### config.mk
export PLATFORM = asap7
export DESIGN_NAME = clock_divider_prog
export DESIGN_NICKNAME = d
export VERILOG_FILES = /design/src/rtl/clk_div_pkg.sv /design/src/rtl/clk_div_channel.sv /design/src/rtl/clock_divider_prog.sv
export SDC_FILE = /design/constraint.sdc
export NUM_CORES = 1
export LEC_CHECK = 0
export ABC_CLOCK_PERIOD_IN_PS = 660
export BUFFER_PORTS_ARGS = -buffer_cell BUFx2_ASAP7_75t_R
export CORE_MARGIN = 3
export CORE_UTILIZATION = 58
export CORNER = BC
export DETAILED_ROUTE_END_ITERATION = 7
export PLACE_DENSITY_LB_ADDON = 0.15
export SYNTH_ARGS = -nofsm -noshare
export SYNTH_HDL_FRONTEND = slang
export SYNTH_SLANG_ARGS = --single-unit
### constraint.sdc
# times in ps, capacitances in fF
create_clock -name i_clk -period 660 [get_ports i_clk]
set_input_delay 132 -clock i_clk [delete_from_list [all_inputs] [get_ports i_clk]]
set_output_delay 132 -clock i_clk [all_outputs]
set_load 1 [all_outputs]
### src/rtl/clk_div_pkg.sv
// Shared constants and helpers for the programmable clock divider.
// The divider top and its channel sub-module both import this package.
package clk_div_pkg;

  localparam int CNT_W_DEFAULT = 16;
  localparam int DIV_MIN       = 1;

  // High-phase length of a period of length d (rounds toward the high side).
  function automatic int unsigned high_len(input int unsigned d);
    return d - d / 2;
  endfunction

  function automatic int cfg_idx_w(input int n);
    return (n <= 1) ? 1 : $clog2(n);
  endfunction

endpackage

### src/rtl/clk_div_channel.sv
// One divider channel: counter, active ratio, shadow ratio, pending flag and
// registered outputs. A shadowed ratio takes effect only at a period boundary.
module clk_div_channel
  import clk_div_pkg::*;
#(
  parameter int CNT_W       = CNT_W_DEFAULT,
  parameter int DEFAULT_DIV = 2
) (
  input  logic             i_clk,
  input  logic             i_rst,
  input  logic             i_en,
  input  logic             i_sync,
  input  logic             i_load,
  input  logic [CNT_W-1:0] i_div,
  output logic             o_clk_div,
  output logic             o_stb,
  output logic             o_pend
);

  logic [CNT_W-1:0] r_cnt;
  logic [CNT_W-1:0] r_div;
  logic [CNT_W-1:0] r_shadow;
  logic             r_pend;
  logic             r_run;
  logic             r_clk_div;
  logic             r_stb;

  logic             w_wrap;
  logic             w_apply;
  logic [CNT_W-1:0] w_div_n;
  logic [CNT_W-1:0] w_cnt_n;
  logic [CNT_W-1:0] w_high;

  // Every restart point (wrap, sync, idle or just-enabled) is a period
  // boundary, so the shadow is copied there; when nothing is pending the
  // shadow already equals the active ratio.
  always_comb begin
    w_wrap  = r_run && (r_cnt == r_div - CNT_W'(1));
    w_apply = i_sync || !r_run || !i_en || w_wrap;
    w_div_n = w_apply ? r_shadow : r_div;
    w_cnt_n = w_apply ? '0 : r_cnt + CNT_W'(1);
    w_high  = CNT_W'(high_len(32'(w_div_n)));
  end

  always_ff @(posedge i_clk or posedge i_rst) begin
    if (i_rst) begin
      r_cnt     <= '0;
      r_div     <= CNT_W'(DEFAULT_DIV);
      r_shadow  <= CNT_W'(DEFAULT_DIV);
      r_pend    <= 1'b0;
      r_run     <= 1'b0;
      r_clk_div <= 1'b0;
      r_stb     <= 1'b0;
    end else begin
      r_run     <= i_en;
      r_cnt     <= w_cnt_n;
      r_div     <= w_div_n;
      r_clk_div <= i_en && (w_cnt_n < w_high);
      r_stb     <= i_en && (w_cnt_n == w_div_n - CNT_W'(1));
      if (i_load) begin
        r_shadow <= i_div;
        r_pend   <= 1'b1;
      end else if (w_apply) begin
        r_pend   <= 1'b0;
      end
    end
  end

  assign o_clk_div = r_clk_div;
  assign o_stb     = r_stb;
  assign o_pend    = r_pend;

endmodule

### src/rtl/clock_divider_prog.sv
// Programmable multi-channel divided-clock / clock-enable generator.
// Decodes ratio-update requests and fans them out to the divider channels.
module clock_divider_prog
  import clk_div_pkg::*;
#(
  parameter int NUM_CH      = 4,
  parameter int CNT_W       = CNT_W_DEFAULT,
  parameter int DEFAULT_DIV = 2,
  parameter int IDX_W       = cfg_idx_w(NUM_CH)
) (
  input  logic              i_clk,
  input  logic              i_rst,
  input  logic [NUM_CH-1:0] i_en,
  input  logic              i_sync,
  input  logic              i_cfg_valid,
  output logic              o_cfg_ready,
  input  logic [IDX_W-1:0]  i_cfg_ch,
  input  logic [CNT_W-1:0]  i_cfg_div,
  output logic              o_cfg_err,
  output logic [NUM_CH-1:0] o_clk_div,
  output logic [NUM_CH-1:0] o_stb,
  output logic [NUM_CH-1:0] o_pend
);

  logic [NUM_CH-1:0] w_load;
  logic [NUM_CH-1:0] w_pend;
  logic              w_ch_ok;
  logic              w_div_ok;
  logic              w_pend_sel;
  logic              w_ready;
  logic              w_fire;
  logic              w_bad;
  logic              r_err;

  // Config handshake: a request transfers on a rising edge where
  // i_cfg_valid && o_cfg_ready. Ready drops only while the addressed channel
  // still holds an unapplied ratio; out-of-range channels always accept so
  // the request can be rejected and the error reported.
  always_comb begin
    w_ch_ok    = 32'(i_cfg_ch) < 32'(NUM_CH);
    w_div_ok   = i_cfg_div >= CNT_W'(DIV_MIN);
    w_pend_sel = 1'b0;
    for (int i = 0; i < NUM_CH; i++) begin
      if (i_cfg_ch == IDX_W'(i)) w_pend_sel = w_pend[i];
    end
    w_ready = !w_ch_ok || !w_pend_sel;
    w_fire  = i_cfg_valid && w_ready;
    w_bad   = w_fire && (!w_ch_ok || !w_div_ok);
    for (int i = 0; i < NUM_CH; i++) begin
      w_load[i] = w_fire && w_ch_ok && w_div_ok && (i_cfg_ch == IDX_W'(i));
    end
  end

  always_ff @(posedge i_clk or posedge i_rst) begin
    if (i_rst) r_err <= 1'b0;
    else       r_err <= w_bad;
  end

  for (genvar g = 0; g < NUM_CH; g++) begin : g_ch
    clk_div_channel #(
      .CNT_W       (CNT_W),
      .DEFAULT_DIV (DEFAULT_DIV)
    ) u_ch (
      .i_clk     (i_clk),
      .i_rst     (i_rst),
      .i_en      (i_en[g]),
      .i_sync    (i_sync),
      .i_load    (w_load[g]),
      .i_div     (i_cfg_div),
      .o_clk_div (o_clk_div[g]),
      .o_stb     (o_stb[g]),
      .o_pend    (w_pend[g])
    );
  end

  assign o_cfg_ready = w_ready;
  assign o_cfg_err   = r_err;
  assign o_pend      = w_pend;

endmodule

; Word level (Yosys, flattened, before mapping)
; Index checks and enable logic that the tools add are counted.
[totals]
register_bits = 209
wordCells = 127
inputBits = 26
out_inout_bits = 14
[op_classes]
reduce_logical = 46
n_lt_le_gt_ge = 5
eq_ne = 11
n_mux = 20
add_sub_neg = 16
[op_table]
columns = cell, count
row1 = $eq 16x16->1, 8
row2 = $mux 16, 8
row3 = $sub 16x1->16 const B, 8
row4 = $add 16x1->16 const B, 4
row5 = $lt 16x16->1, 4
row6 = $sub 16x15->16, 4
row7 = $logic_and 1x1->1, 19
row8 = $ge 16x1->1 const B, 1
row9 = $logic_or 1x1->1, 12
row10 = $mux 1, 12
row11 = $logic_not 1->1, 10
row12 = $reduce_bool 2->1, 4
row13 = $eq 2x2->1 const B, 2
row14 = $eq 2x1->1 const B, 1
row15 = $logic_not 2->1, 1

; Logic depth before layout (Yosys ltp)
; Gate-level depths: netlist of the first run.
[logic_depth]
depth_word = 10
depth_mapped = 19
ltp_nobuf = 16

; Hierarchy
; Synthesis of the first run repeated with hierarchy kept, for this count alone.
[unflattened]
hier_cells = 2008
area_unflattened_um2 = 269.380
[by_module_without_submodules]
columns = module, cells_per_inst, instances, seq_area_each_um2, area_each_um2
row1 = clk_div_channel, 495, 4, 19.712, 66.689
row2 = clock_divider_prog, 28, 1, 0.379, 2.624

; Worst setup path after synthesis of the first run
; No wires, ideal clock.
[synth_path]
path_kind = input to register
startpoint = input i_sync
endpoint = register g_ch[2].u_ch.r_clk_div
required_ps = 654.1
path_slack_ps = 185.0
n_path_buf = 1
arrival_ps = 469.1
stages = 15
setup_ps = 5.9
cell_sequence = INVx1 AND3x1 AND2x2 OA31x2 AO221x1 OR3x1 BUFx2 OR3x1 OA31x2 OR3x1 XNOR2x2 XNOR2x2 OR4x1 OR3x1 OA211x2
[synth_between]
elab_chain_len = 7
word_cells_on_any_way = 8
classes_between = add/sub (1) / order compare (1) / mux (2) / reduce/logical (4)
[synth_lines]
columns = element, line_no
row1 = "start, declared", clock_divider_prog.sv:14  ; input logic i_sync,
row2 = $logic_or 1x1->1 (*) (3 in a row), clk_div_channel.sv:39  ; w_apply = i_sync || !r_run || !i_en || w_wrap;
row3 = $mux 16, clk_div_channel.sv:40  ; w_div_n = w_apply ? r_shadow : r_div;
row4 = $sub 16x15->16, clk_div_pkg.sv:10  ; return d - d / 2;
row5 = $lt 16x16->1 (*), clk_div_channel.sv:58  ; r_clk_div <= i_en && (w_cnt_n < w_high);
row6 = $logic_and 1x1->1 (*), clk_div_channel.sv:58
row7 = "end signal, assigned", clk_div_channel.sv:58
row8 = "end, declared", clk_div_channel.sv:25  ; logic r_clk_div;
; Every way passes the cells marked *; elsewhere a longest branch is shown, timed or not.
; A chain may end at the register's enable or synchronous reset.

; Worst setup path in the final report of the first run
[layout_path]
startpoint = register g_ch[0].u_ch.r_div[1]
endpoint = register g_ch[0].u_ch.r_stb
[layout_between]
elab_chain_len = 8
word_cells_on_any_way = 9
classes_between = add/sub (2) / eq/ne (2) / mux (2) / reduce/logical (3)
[layout_lines]
columns = element, line_no
row1 = "start, declared", clk_div_channel.sv:21  ; logic [CNT_W-1:0] r_div;
row2 = "start signal, assigned", clk_div_channel.sv:48  ; r_div <= CNT_W'(DEFAULT_DIV);
row3 = "start signal, assigned", clk_div_channel.sv:57  ; r_div <= w_div_n;
row4 = $sub 16x1->16, clk_div_channel.sv:38  ; w_wrap = r_run && (r_cnt == r_div - CNT_W'(1));
row5 = $eq 16x16->1, clk_div_channel.sv:38
row6 = $logic_and 1x1->1, clk_div_channel.sv:38
row7 = $logic_or 1x1->1, clk_div_channel.sv:39
row8 = $mux 16, clk_div_channel.sv:40
row9 = $sub 16x1->16, clk_div_channel.sv:59  ; r_stb <= i_en && (w_cnt_n == w_div_n - CNT_W'(1));
row10 = $eq 16x16->1 (*), clk_div_channel.sv:59
row11 = $logic_and 1x1->1 (*), clk_div_channel.sv:59
row12 = "end signal, assigned", clk_div_channel.sv:59
row13 = "end, declared", clk_div_channel.sv:26  ; logic r_stb;
; Marked as above.

==> results.sh, run 1 <==
export IMPL_maxSlewViolCount=0
export IMPL_synthSimpleGateAreaFrac=0.271
export IMPL_critPathTopFamily="simple AND/OR/NAND/NOR gates"
export IMPL_cellLeakagePower_nw=165
export IMPL_route_detailed_drc=0
export IMPL_yosys_top_cells_count="XNOR2x2, DFFASRHQNx1, INVx1"
export IMPL_synth_distinct_cells=50
export IMPL_core_um2=441
export IMPL_vias=18600
export IMPL_placed_area_um2=270
export IMPL_grt_ovfl_total=0
export IMPL_grt_use_total=0.0883
export IMPL_port_buffers=39
export IMPL_dp_hpwl_um=4300
export IMPL_cts_setup_buffers=0
export IMPL_stdcell_area_um2=277
export IMPL_status="finished, final reports clean"
export IMPL_clock_fmax_mhz=1700
export IMPL_synth_ff_latch_count=209
export IMPL_drt_m2_wl_um=2060
export IMPL_max_stage_delay_ps=78
export IMPL_whs_ps=39.1
export IMPL_grt_pass1_wl_um=8760
export IMPL_yosysWarnings=1
export IMPL_dr_pass1_iters=4
export IMPL_rows=77
export IMPL_htree_num_levels=1
export IMPL_avgViaCountPerCell=8.11
export IMPL_m4_length_um=639
export IMPL_grt_max_degree=71
export IMPL_clockRootBuffer="BUFx4"
export IMPL_drive_above_1_share=0.348
export IMPL_tritoncts="done"
export IMPL_synth_compound_area_frac=0.182
export IMPL_clkSlewWorstSetupHoldPaths_ps=12
export IMPL_final_core_util=0.629
export IMPL_synth_comb_area_leader="simple AND/OR/NAND/NOR gates"
export IMPL_synth_top_area_cell="DFFASRHQNx1"
export IMPL_finalHoldViolations=0
export IMPL_ir_drop_mv=2.27
export IMPL_postCtsHoldBufs=0
export IMPL_timing_final_ws_setup_ps=72.3
export IMPL_synthDominantCellAreaShare=0.302
export IMPL_first_iter_violations=528
export IMPL_cp_arrival_ps=650
export IMPL_place_inst=2247
export IMPL_criticalPathCategory="flop to flop"
export IMPL_avgSynthCellArea_um2=0.134
export IMPL_p_total_mw=1.86
export IMPL_wl_m3_um=2830
export IMPL_die_h_um=27.3
export IMPL_cap_viol_max_count=0
export IMPL_async_reset_ff_frac=1.00
export IMPL_diodes=0
export IMPL_gp_congestion=0.589
export IMPL_num_io_pins=40
export IMPL_yosys_most_used_dff="DFFASRHQNx1"
export IMPL_setup_tns_ps=0
export IMPL_postRouteAntennaNets=0
export IMPL_post_synth_top_count_cell="XNOR2x2"
export IMPL_final_nets=2148
export IMPL_area_growth_syn_to_layout_pct=5.81
export IMPL_drt_total_wl_um=5630
export IMPL_clk_latency_ps=77
export IMPL_dieArea_um2=743
export IMPL_synth_xor_area_frac=0.172
export IMPL_syn_area_um2=262
export IMPL_grt_pass1_vias=16600
export IMPL_setup_violations=0
export IMPL_critPathMaxFanout=27
export IMPL_numCtsBuffers=27
export IMPL_powerDensity_nw_per_um2=6710
export IMPL_worstSetupStartpointType="flop"
export IMPL_die_w_um=27.3
export IMPL_maxSlewHeadroom=0.323
export IMPL_cts_sinks=209
export IMPL_preCtsSetupSlack_ps=79.8
export IMPL_start_util=0.594
export IMPL_crit_required_ps=722
export IMPL_cp_buffers_inverters=0
export IMPL_min_delay_path_class="flop to flop"
export IMPL_syn_instance_count=1960
export IMPL_finClkSkew_ps=6.53
export IMPL_worstMarginPinSlew_ps=217
export IMPL_synthTopCellsByArea="DFFASRHQNx1, XNOR2x2, OA21x2, NAND2x1, AND3x1"
export IMPL_wl_per_cell_um=2.45
export IMPL_yosys_area_share_adder=0.00851
export IMPL_finalCriticalPeriod_ps=588
export IMPL_instances_no_fill=2296
export IMPL_rsz0062_at_grt="no"
export IMPL_cp_end_kind="flop"
export IMPL_crit_chain="AND4x1 -> AND2x2 -> XNOR2x2 -> OR5x1 -> OR5x1 -> OAI21x1 -> AO21x1 -> AND5x2 -> AND2x4 -> AND3x4 -> XNOR2x1 -> AND5x1 -> AND5x1 -> OA211x2"
export IMPL_period_share=0.891
export IMPL_crit_slowest_cell="OAI21x1"
export IMPL_cts_resized=0
export IMPL_clockBufferDepth=3
export IMPL_yosysSeqAreaShare=0.302
[report_power, final]
part | leakage, nW | switching [mW] | internal [mW] | total [mW]
Combinational | 134 | 0.379 | 0.447 | 0.827
Sequential | 24.1 | 0.102 | 0.465 | 0.567
Clock | 6.44 | 0.189 | 0.280 | 0.469
[logic make-up (layout without fill, tap and decap cells)]
logic type,after synthesis,after routing
xor+xnor,281,281
compound gates,423,423
buf+inv,288,262
flops,209,209
other cells,1,209
fa+ha+maj,17,17
simple gates,741,741
[flip-flops by register name (all words and copies together), names as in the netlist]
signal	count
g_ch.u_ch.r_cnt	64
g_ch.u_ch.r_div	64
g_ch.u_ch.r_shadow	64
g_ch.u_ch.o_clk_div	4
g_ch.u_ch.o_pend	4
g_ch.u_ch.o_stb	4
g_ch.u_ch.r_run	4
o_cfg_err	1
[layout make-up]
type,count,area (µm²)
clock buffers,44,7.12
repair buffers,46,3.46
fillers,2379,164
clock inverters,5,0.394
multi-input cells,1462,166
well taps,154,4.49
tie cells,209,9.14
inverters,167,7.41
flip-flops and latches,209,79.2
[worst register-to-register path, stage delays in order, from the launching register on]
cell and delay, ps:
DFFASRHQNx1 65, AND4x1 61, AND2x2 23, XNOR2x2 24, OR5x1 31, OR5x1 64, OAI21x1 80, AO21x1 48
AND5x2 42, AND2x4 20, AND3x4 21, XNOR2x1 15, AND5x1 30, AND5x1 30, OA211x2 20
[metal layers]
layer  global-route usage  part of all wire
M7                      0                 0
M6                      0                 0
M5                 0.0128             0.018
M4                 0.0218              0.11
M3                  0.183              0.50
M2                  0.210              0.37
[path summary, 6_finish.rpt]
kind | start | end | slack [ps] | depth (start not counted)
min | g_ch[1].u_ch.o_pend | g_ch[1].u_ch.o_pend | 39 | 1
max in group asynchronous | i_rst | g_ch[2].u_ch.r_div[1] | 429 | 3
max | g_ch[0].u_ch.r_div[1] | g_ch[0].u_ch.o_stb | 72 | 14
min reg2reg | g_ch[1].u_ch.o_pend | g_ch[1].u_ch.o_pend | 39 | 1
min in group asynchronous | i_rst | g_ch[3].u_ch.r_cnt[1] | 70 | 2
max reg2reg | g_ch[0].u_ch.r_div[1] | g_ch[0].u_ch.o_stb | 72 | 14
[cells in the final DEF, fill, tap and decap left out, types with 48 or more instances in the layout]
cell         instances
AND2x2              84
AND3x1             142
AND4x1              52
AO21x1              96
DFFASRHQNx1        209
INVx1              162
NAND2x1            146
NOR2x1              48
OA211x2             54
OA21x2             128
OAI21x1             49
OR3x1               91
TIEHIx1            209
XNOR2x2            213
XOR2x2              66
(Power assumes the default switching activity.)
==> run 2, diff against run 1 <==
- ABC_AREA: default -> 1
==> run 2 against run 1 <==
Core utilization is 1.0 points lower. Die area is 17% higher. Total power is 38% higher. Final cell count is 31% higher. Clock skew is 0.97 ps higher.
==> results.sh, run 2 <==
export IMPL_status="finished, final reports clean"
export IMPL_die_w_um=29.5
export IMPL_synthTopCellsByArea="DFFASRHQNx1, XOR2x2, NAND2x1, NOR2x1, OAI21x1"
export IMPL_yosys_top_cells_count="NAND2x1, INVx1, NOR2x1"
export IMPL_finalCriticalPeriod_ps=558
export IMPL_cts_resized=0
export IMPL_finalHoldViolations=0
export IMPL_seqCellArea_um2=79.2
export IMPL_rsz0062_at_grt="no"
export IMPL_clk_latency_ps=65
export IMPL_num_io_pins=40
export IMPL_maxSlewViolCount=0
export IMPL_cts_setup_buffers=0
export IMPL_syn_area_um2=321
export IMPL_reg_largest_list="g_ch.u_ch.r_cnt: 64 flops, g_ch.u_ch.r_div: 64 flops, g_ch.u_ch.r_shadow: 64 flops"
export IMPL_yosys_most_used_dff="DFFASRHQNx1"
export IMPL_period_share=0.845
export IMPL_r2r_start="g_ch[0].u_ch.r_div[1]"
export IMPL_vias=21500
export IMPL_avgViaCountPerCell=7.13
export IMPL_dieArea_um2=871
export IMPL_yosysWarnings=1
export IMPL_route_detailed_drc=0
export IMPL_holdPathStages=1
export IMPL_post_synth_top_count_cell="NAND2x1"
export IMPL_avgSynthCellArea_um2=0.121
export IMPL_clockBufferDepth=3
export IMPL_htree_num_levels=1
export IMPL_synthDominantCellAreaShare=0.247
export IMPL_fill_cells=2995
export IMPL_first_iter_violations=321
export IMPL_drive_above_1_share=0.208
export IMPL_numCtsBuffers=14
export IMPL_stdcell_area_um2=337
export IMPL_area_growth_syn_to_layout_pct=5.14
export IMPL_cellLeakagePower_nw=195
export IMPL_cts_sinks=209
export IMPL_wl_per_cell_um=2.13
export IMPL_syn_instance_count=2649
export IMPL_postCtsHoldBufs=0
export IMPL_gp_congestion=0.603
export IMPL_multi_input_area_um2=217
export IMPL_setup_violations=0
export IMPL_clockRootBuffer="BUFx8"
export IMPL_grt_max_degree=68
export IMPL_wl_m3_um=3310
export IMPL_port_buffers=39
export IMPL_worstMarginPinSlew_ps=241
export IMPL_final_nets=2859
export IMPL_synth_ff_latch_count=209
export IMPL_r2r_cells=26
export IMPL_core_um2=545
export IMPL_placed_area_um2=332
export IMPL_postRouteAntennaNets=0
export IMPL_cap_viol_max_count=0
export IMPL_synth_top_area_cell="DFFASRHQNx1"
export IMPL_yosysSeqAreaShare=0.247
export IMPL_clkSlewWorstSetupHoldPaths_ps=14
export IMPL_tritoncts="done"
export IMPL_maxSlewHeadroom=0.246
export IMPL_grt_pass1_wl_um=10200
export IMPL_setup_tns_ps=0
export IMPL_powerDensity_nw_per_um2=7650
export IMPL_grt_use_total=0.0886
export IMPL_criticalPathCategory="flop to flop"
export IMPL_min_delay_path_class="flop to flop"
export IMPL_diodes=0
export IMPL_dr_pass1_iters=4
export IMPL_m4_length_um=535
export IMPL_drt_m2_wl_um=2440
export IMPL_ff2ff_setup_slack_ps=102
export IMPL_start_util=0.588
export IMPL_critPathMaxFanout=20
export IMPL_crit_required_ps=710
export IMPL_grt_pass1_vias=20000
export IMPL_cp_arrival_ps=607
export IMPL_dp_hpwl_um=5340
export IMPL_min_to="g_ch[2].u_ch.r_div[15]"
export IMPL_async_reset_ff_frac=1.00
export IMPL_cp_end_kind="flop"
export IMPL_drt_total_wl_um=6420
export IMPL_whs_ps=49.8
export IMPL_r2r_end="g_ch[0].u_ch.o_clk_div"
export IMPL_clock_fmax_mhz=1790
export IMPL_die_h_um=29.5
export IMPL_synth_distinct_cells=43
export IMPL_finClkSkew_ps=7.50
export IMPL_min_delay_start="g_ch[2].u_ch.r_div[15]"
export IMPL_ir_drop_mv=2.39
export IMPL_final_cell_mix="NAND2x1, INVx1, NOR2x1"
export IMPL_worstSetupStartpointType="flop"
export IMPL_rows=86
export IMPL_grt_ovfl_total=0
export IMPL_final_common_cell="NAND2x1"
## run 2: cell count changes after synthesis, sizes merged, moves of 36 or more
cell	delta
AOI21	+111
AND4	-48
XNOR2	-146
OA211	-49
INV	+219
NAND2	+294
OA21	-106
NAND3	+52
NOR2	+336
OR3	-75
XOR2	+175
AND3	-71
AND5	-36
OAI21	+129
## run 2: routing by layer
layer	up-vias	GRT usage	share of wire
M7	-	0	0
M6	0	0	0
M5	2	0.0137	0.020
M4	87	0.0133	0.083
M3	990	0.191	0.52
M2	12000	0.207	0.38
M1	8424	-	-
## run 2: cell families (layout without fill, tap and decap cells)
group | after synthesis | in the layout | share of synthesized area
simple gates | 1140 | 1140 | 0.344
buf+inv | 478 | 462 | 0.0765
flops | 209 | 209 | 0.247
fa+ha+maj | 12 | 12 | 0.00491
compound gates | 499 | 499 | 0.172
xor+xnor | 310 | 310 | 0.155
other cells | 1 | 209 | 0.000136
## run 2: area by class of cell
| class | instances | share of cell area |
|---|---|---|
| clock buffer | 18 | 0.0147 |
| clock inverter | 6 | 0.00216 |
| inverter | 386 | 0.0506 |
| multi-input combinational | 1961 | 0.643 |
| sequential | 209 | 0.235 |
| tap | 172 | 0.0149 |
| tie | 209 | 0.0271 |
| timing repair buffer | 52 | 0.0123 |
## run 2: power breakdown
group / leakage (nW) / switching (mW) / internal [mW]
logic: 166 / 0.942 / 0.713
clock network: 5.29 / 0.187 / 0.215
registers: 23.0 / 0.0843 / 0.437
## run 2: worst max-delay path by stage
stage	start	end	cells after the start
after floorplan	g_ch[1].u_ch.r_div[1]	g_ch[1].u_ch.o_clk_div	27
after global placement	g_ch[0].u_ch.r_div[1]	g_ch[0].u_ch.o_clk_div	26
after detailed placement	g_ch[0].u_ch.r_div[1]	g_ch[0].u_ch.o_clk_div	26
after CTS	g_ch[0].u_ch.r_div[1]	g_ch[0].u_ch.o_clk_div	26
after global routing	g_ch[0].u_ch.r_div[1]	g_ch[0].u_ch.o_clk_div	27
final	g_ch[0].u_ch.r_div[1]	g_ch[0].u_ch.o_clk_div	26
## run 2: stage by stage
step	power (mW)	std cells	util	worst slack [ps]
after floorplan	2.05	2857	-	185
after global placement	2.16	2988	0.608	118
after detailed placement	2.18	2989	0.608	110
after CTS	2.58	3013	0.619	107
after global routing	2.67	3013	0.619	81.7
final	2.58	3013	0.619	102
## run 2: critical path, cell delays in order, from the launching register on
cell and delay, ps:
DFFASRHQNx1 65, NAND2x2 29, NOR2x2 24, NAND2x2 22, NOR2x2 14, NAND2x1 15, AOI21x1 9, INVx1 9
NAND2x1 10, INVx1 10, NOR3x1 13, AOI21x1 40, BUFx3 42, NAND2x1 17, NAND2x2 23, XOR2x2 33
NOR2x1 15, NAND2x1 19, NAND2x1 20, XOR2x2 28, AOI21x1 10, NAND2x1 9, AOI21x1 10, NOR2x1 12
NAND2x1 12, NOR2x1 10, NOR2x1 9
==> run 3, diff against run 2 <==
- ABC_CLOCK_PERIOD_IN_PS: 660 -> 470
- clock period: 660 -> 470 ps (I/O delays scaled with it)
==> run 3 against run 2 <==
Critical endpoint is now g_ch[2].u_ch.o_clk_div. Clock power increased by 36%. Largest power group unchanged. Non-clock buffer count is 235 higher. Clock skew fell by 0.27 ps. Sequential cell count is the same. Global-route usage rose by 0.34 points. Count of clock-buffer cells in the layout did not move.
==> results.sh, run 3 (same netlist as run 2, synthesis figures left out) <==
export IMPL_status="finished, final reports clean"
export IMPL_place_inst=3118
export IMPL_final_cell_mix="NAND2x1, INVx1, NOR2x1"
export IMPL_die_w_um=29.5
export IMPL_cap_viol_max_count=0
export IMPL_instances_no_fill=3248
export IMPL_grt_pass1_vias=20600
export IMPL_critPathMaxFanout=8
export IMPL_tritoncts="done"
export IMPL_cts_sinks=209
export IMPL_rsz0062_at_grt="yes"
export IMPL_dieArea_um2=871
export IMPL_grt_max_degree=93
export IMPL_avgViaCountPerCell=6.99
export IMPL_port_buffers=39
export IMPL_worstMarginPinSlew_ps=202
export IMPL_htree_num_levels=1
export IMPL_numCtsBuffers=14
export IMPL_diodes=0
export IMPL_reg_largest_list="g_ch.u_ch.r_cnt: 64 flops, g_ch.u_ch.r_div: 64 flops, g_ch.u_ch.r_shadow: 64 flops"
export IMPL_drt_total_wl_um=6880
export IMPL_whs_ps=35.5
export IMPL_first_iter_violations=381
export IMPL_clk_latency_ps=66
export IMPL_powerDensity_nw_per_um2=10700
export IMPL_grt_use_total=0.0920
export IMPL_ir_drop_mv=4.35
export IMPL_crit_required_ps=520
export IMPL_clkSlewWorstSetupHoldPaths_ps=14
export IMPL_gp_congestion=0.599
export IMPL_clockRootBuffer="BUFx8"
export IMPL_cp_buffers_inverters=2
export IMPL_grt_ovfl_total=0
export IMPL_wl_per_cell_um=2.12
export IMPL_core_um2=545
export IMPL_setup_tns_ps=0
export IMPL_min_delay_path_class="primary input to flop"
export IMPL_finClkSkew_ps=7.22
export IMPL_route_detailed_drc=0
export IMPL_final_core_util=0.666
export IMPL_cp_end_kind="flop"
export IMPL_cp_arrival_ps=519
export IMPL_finalCriticalPeriod_ps=469
export IMPL_max_stage_delay_ps=46
export IMPL_maxSlewHeadroom=0.369
export IMPL_drive_above_1_share=0.287
export IMPL_maxSlewViolCount=0
export IMPL_final_common_cell="NAND2x1"
export IMPL_finalHoldViolations=0
export IMPL_crit_top_cell="NAND2x1"
export IMPL_period_share=0.998
export IMPL_start_util=0.588
export IMPL_grt_pass1_wl_um=10500
export IMPL_worstSetupStartpointType="flop"
export IMPL_dr_pass1_iters=4
export IMPL_crit_slowest_cell="DFFASRHQNx1"
export IMPL_setup_violations=0
export IMPL_num_io_pins=40
export IMPL_postRouteAntennaNets=0
export IMPL_cellLeakagePower_nw=220
export IMPL_critPathTopFamily="simple AND/OR/NAND/NOR gates"
export IMPL_final_nets=3094
export IMPL_clockBufferDepth=3
export IMPL_dp_hpwl_um=5680
export IMPL_vias=22700
export IMPL_rows=86
export IMPL_die_h_um=29.5
export IMPL_area_growth_syn_to_layout_pct=13.1
export IMPL_criticalPathCategory="flop to flop"
export IMPL_clock_fmax_mhz=2130
-- run 3: worst reg2reg max path: stages (launching register included) --
cell and delay (ps):
DFFASRHQNx1 46, NAND2x1 20, NOR2x2 22, NAND2x2 22, NOR2x2 12, XOR2x2 28, NAND2x1 12, NAND3x2 14
NOR2x1 12, AOI21x1 21, BUFx6f 22, BUFx6f 17, NAND2x2 6, NAND2x2 17, XOR2x2 36, NOR2x1 12
NAND2x1 18, NOR2x2 13, NAND2x1 17, AOI21x1 14, OAI21x1 12, NAND2x1 9, NAND2x1 13, NOR2x1 10
NAND2x1 12, NOR2x1 12, NOR2x2 8
-- run 3: final cells by class --
cell class              count  area, µm²
inverters                 386       17.2
clock buffers              18       4.69
clock inverters             6      0.991
fillers                  2898        182
well taps                 172       5.02
flip-flops and latches    209       79.2
multi-input cells        1961        220
tie cells                 209       9.14
repair buffers            287       26.7
-- run 3: per-layer routing --
metal	vias up	share of wire	wire length (µm)	GRT usage
M6	0	0	0	0
M5	0	0.022	154	0.0136
M4	83	0.093	640	0.0134
M1	8892	-	-	-
M7	-	0	0	0
M2	12600	0.36	2480	0.212
M3	1089	0.52	3600	0.201
-- run 3: metrics by stage --
step                      setup slack [ps]  area [µm²]  total power, mW
final                                0.968         363             3.89
after CTS                            0.140         350             3.75
after global routing                 -15.3         363             4.02
after floorplan                      0.354         330             2.88
after global placement                1.42         344             3.17
after detailed placement             -3.15         344             3.19
-- run 3: where the power goes --
group | internal [mW] | switching, mW | total [mW]
registers | 0.614 | 0.0910 | 0.705
logic | 1.20 | 1.44 | 2.64
clock network | 0.285 | 0.263 | 0.548
-- run 3: worst paths after layout --
| kind | from | to | slack (ps) | cells past startpoint |
|---|---|---|---|---|
| setup / recovery | g_ch[2].u_ch.r_div[3] | g_ch[2].u_ch.o_clk_div | 1 | 26 |
| hold / removal | i_en[3] | g_ch[3].u_ch.r_run | 35 | 1 |
| setup reg to reg | g_ch[2].u_ch.r_div[3] | g_ch[2].u_ch.o_clk_div | 1 | 26 |
| hold reg to reg | g_ch[2].u_ch.r_shadow[12] | g_ch[2].u_ch.r_div[12] | 48 | 1 |
| max in group asynchronous | i_rst | g_ch[3].u_ch.r_div[5] | 295 | 3 |
| min in group asynchronous | i_rst | g_ch[1].u_ch.r_shadow[13] | 53 | 2 |
-- run 3: what timing repair did --
action,in CTS,in global routing
endpoints found under the setup margin,4,8
setup buffers,2,102
hold endpoints to repair,0,0
resized for setup,4,62
hold buffers,0,0
pin swaps,3,106
gates cloned,0,2
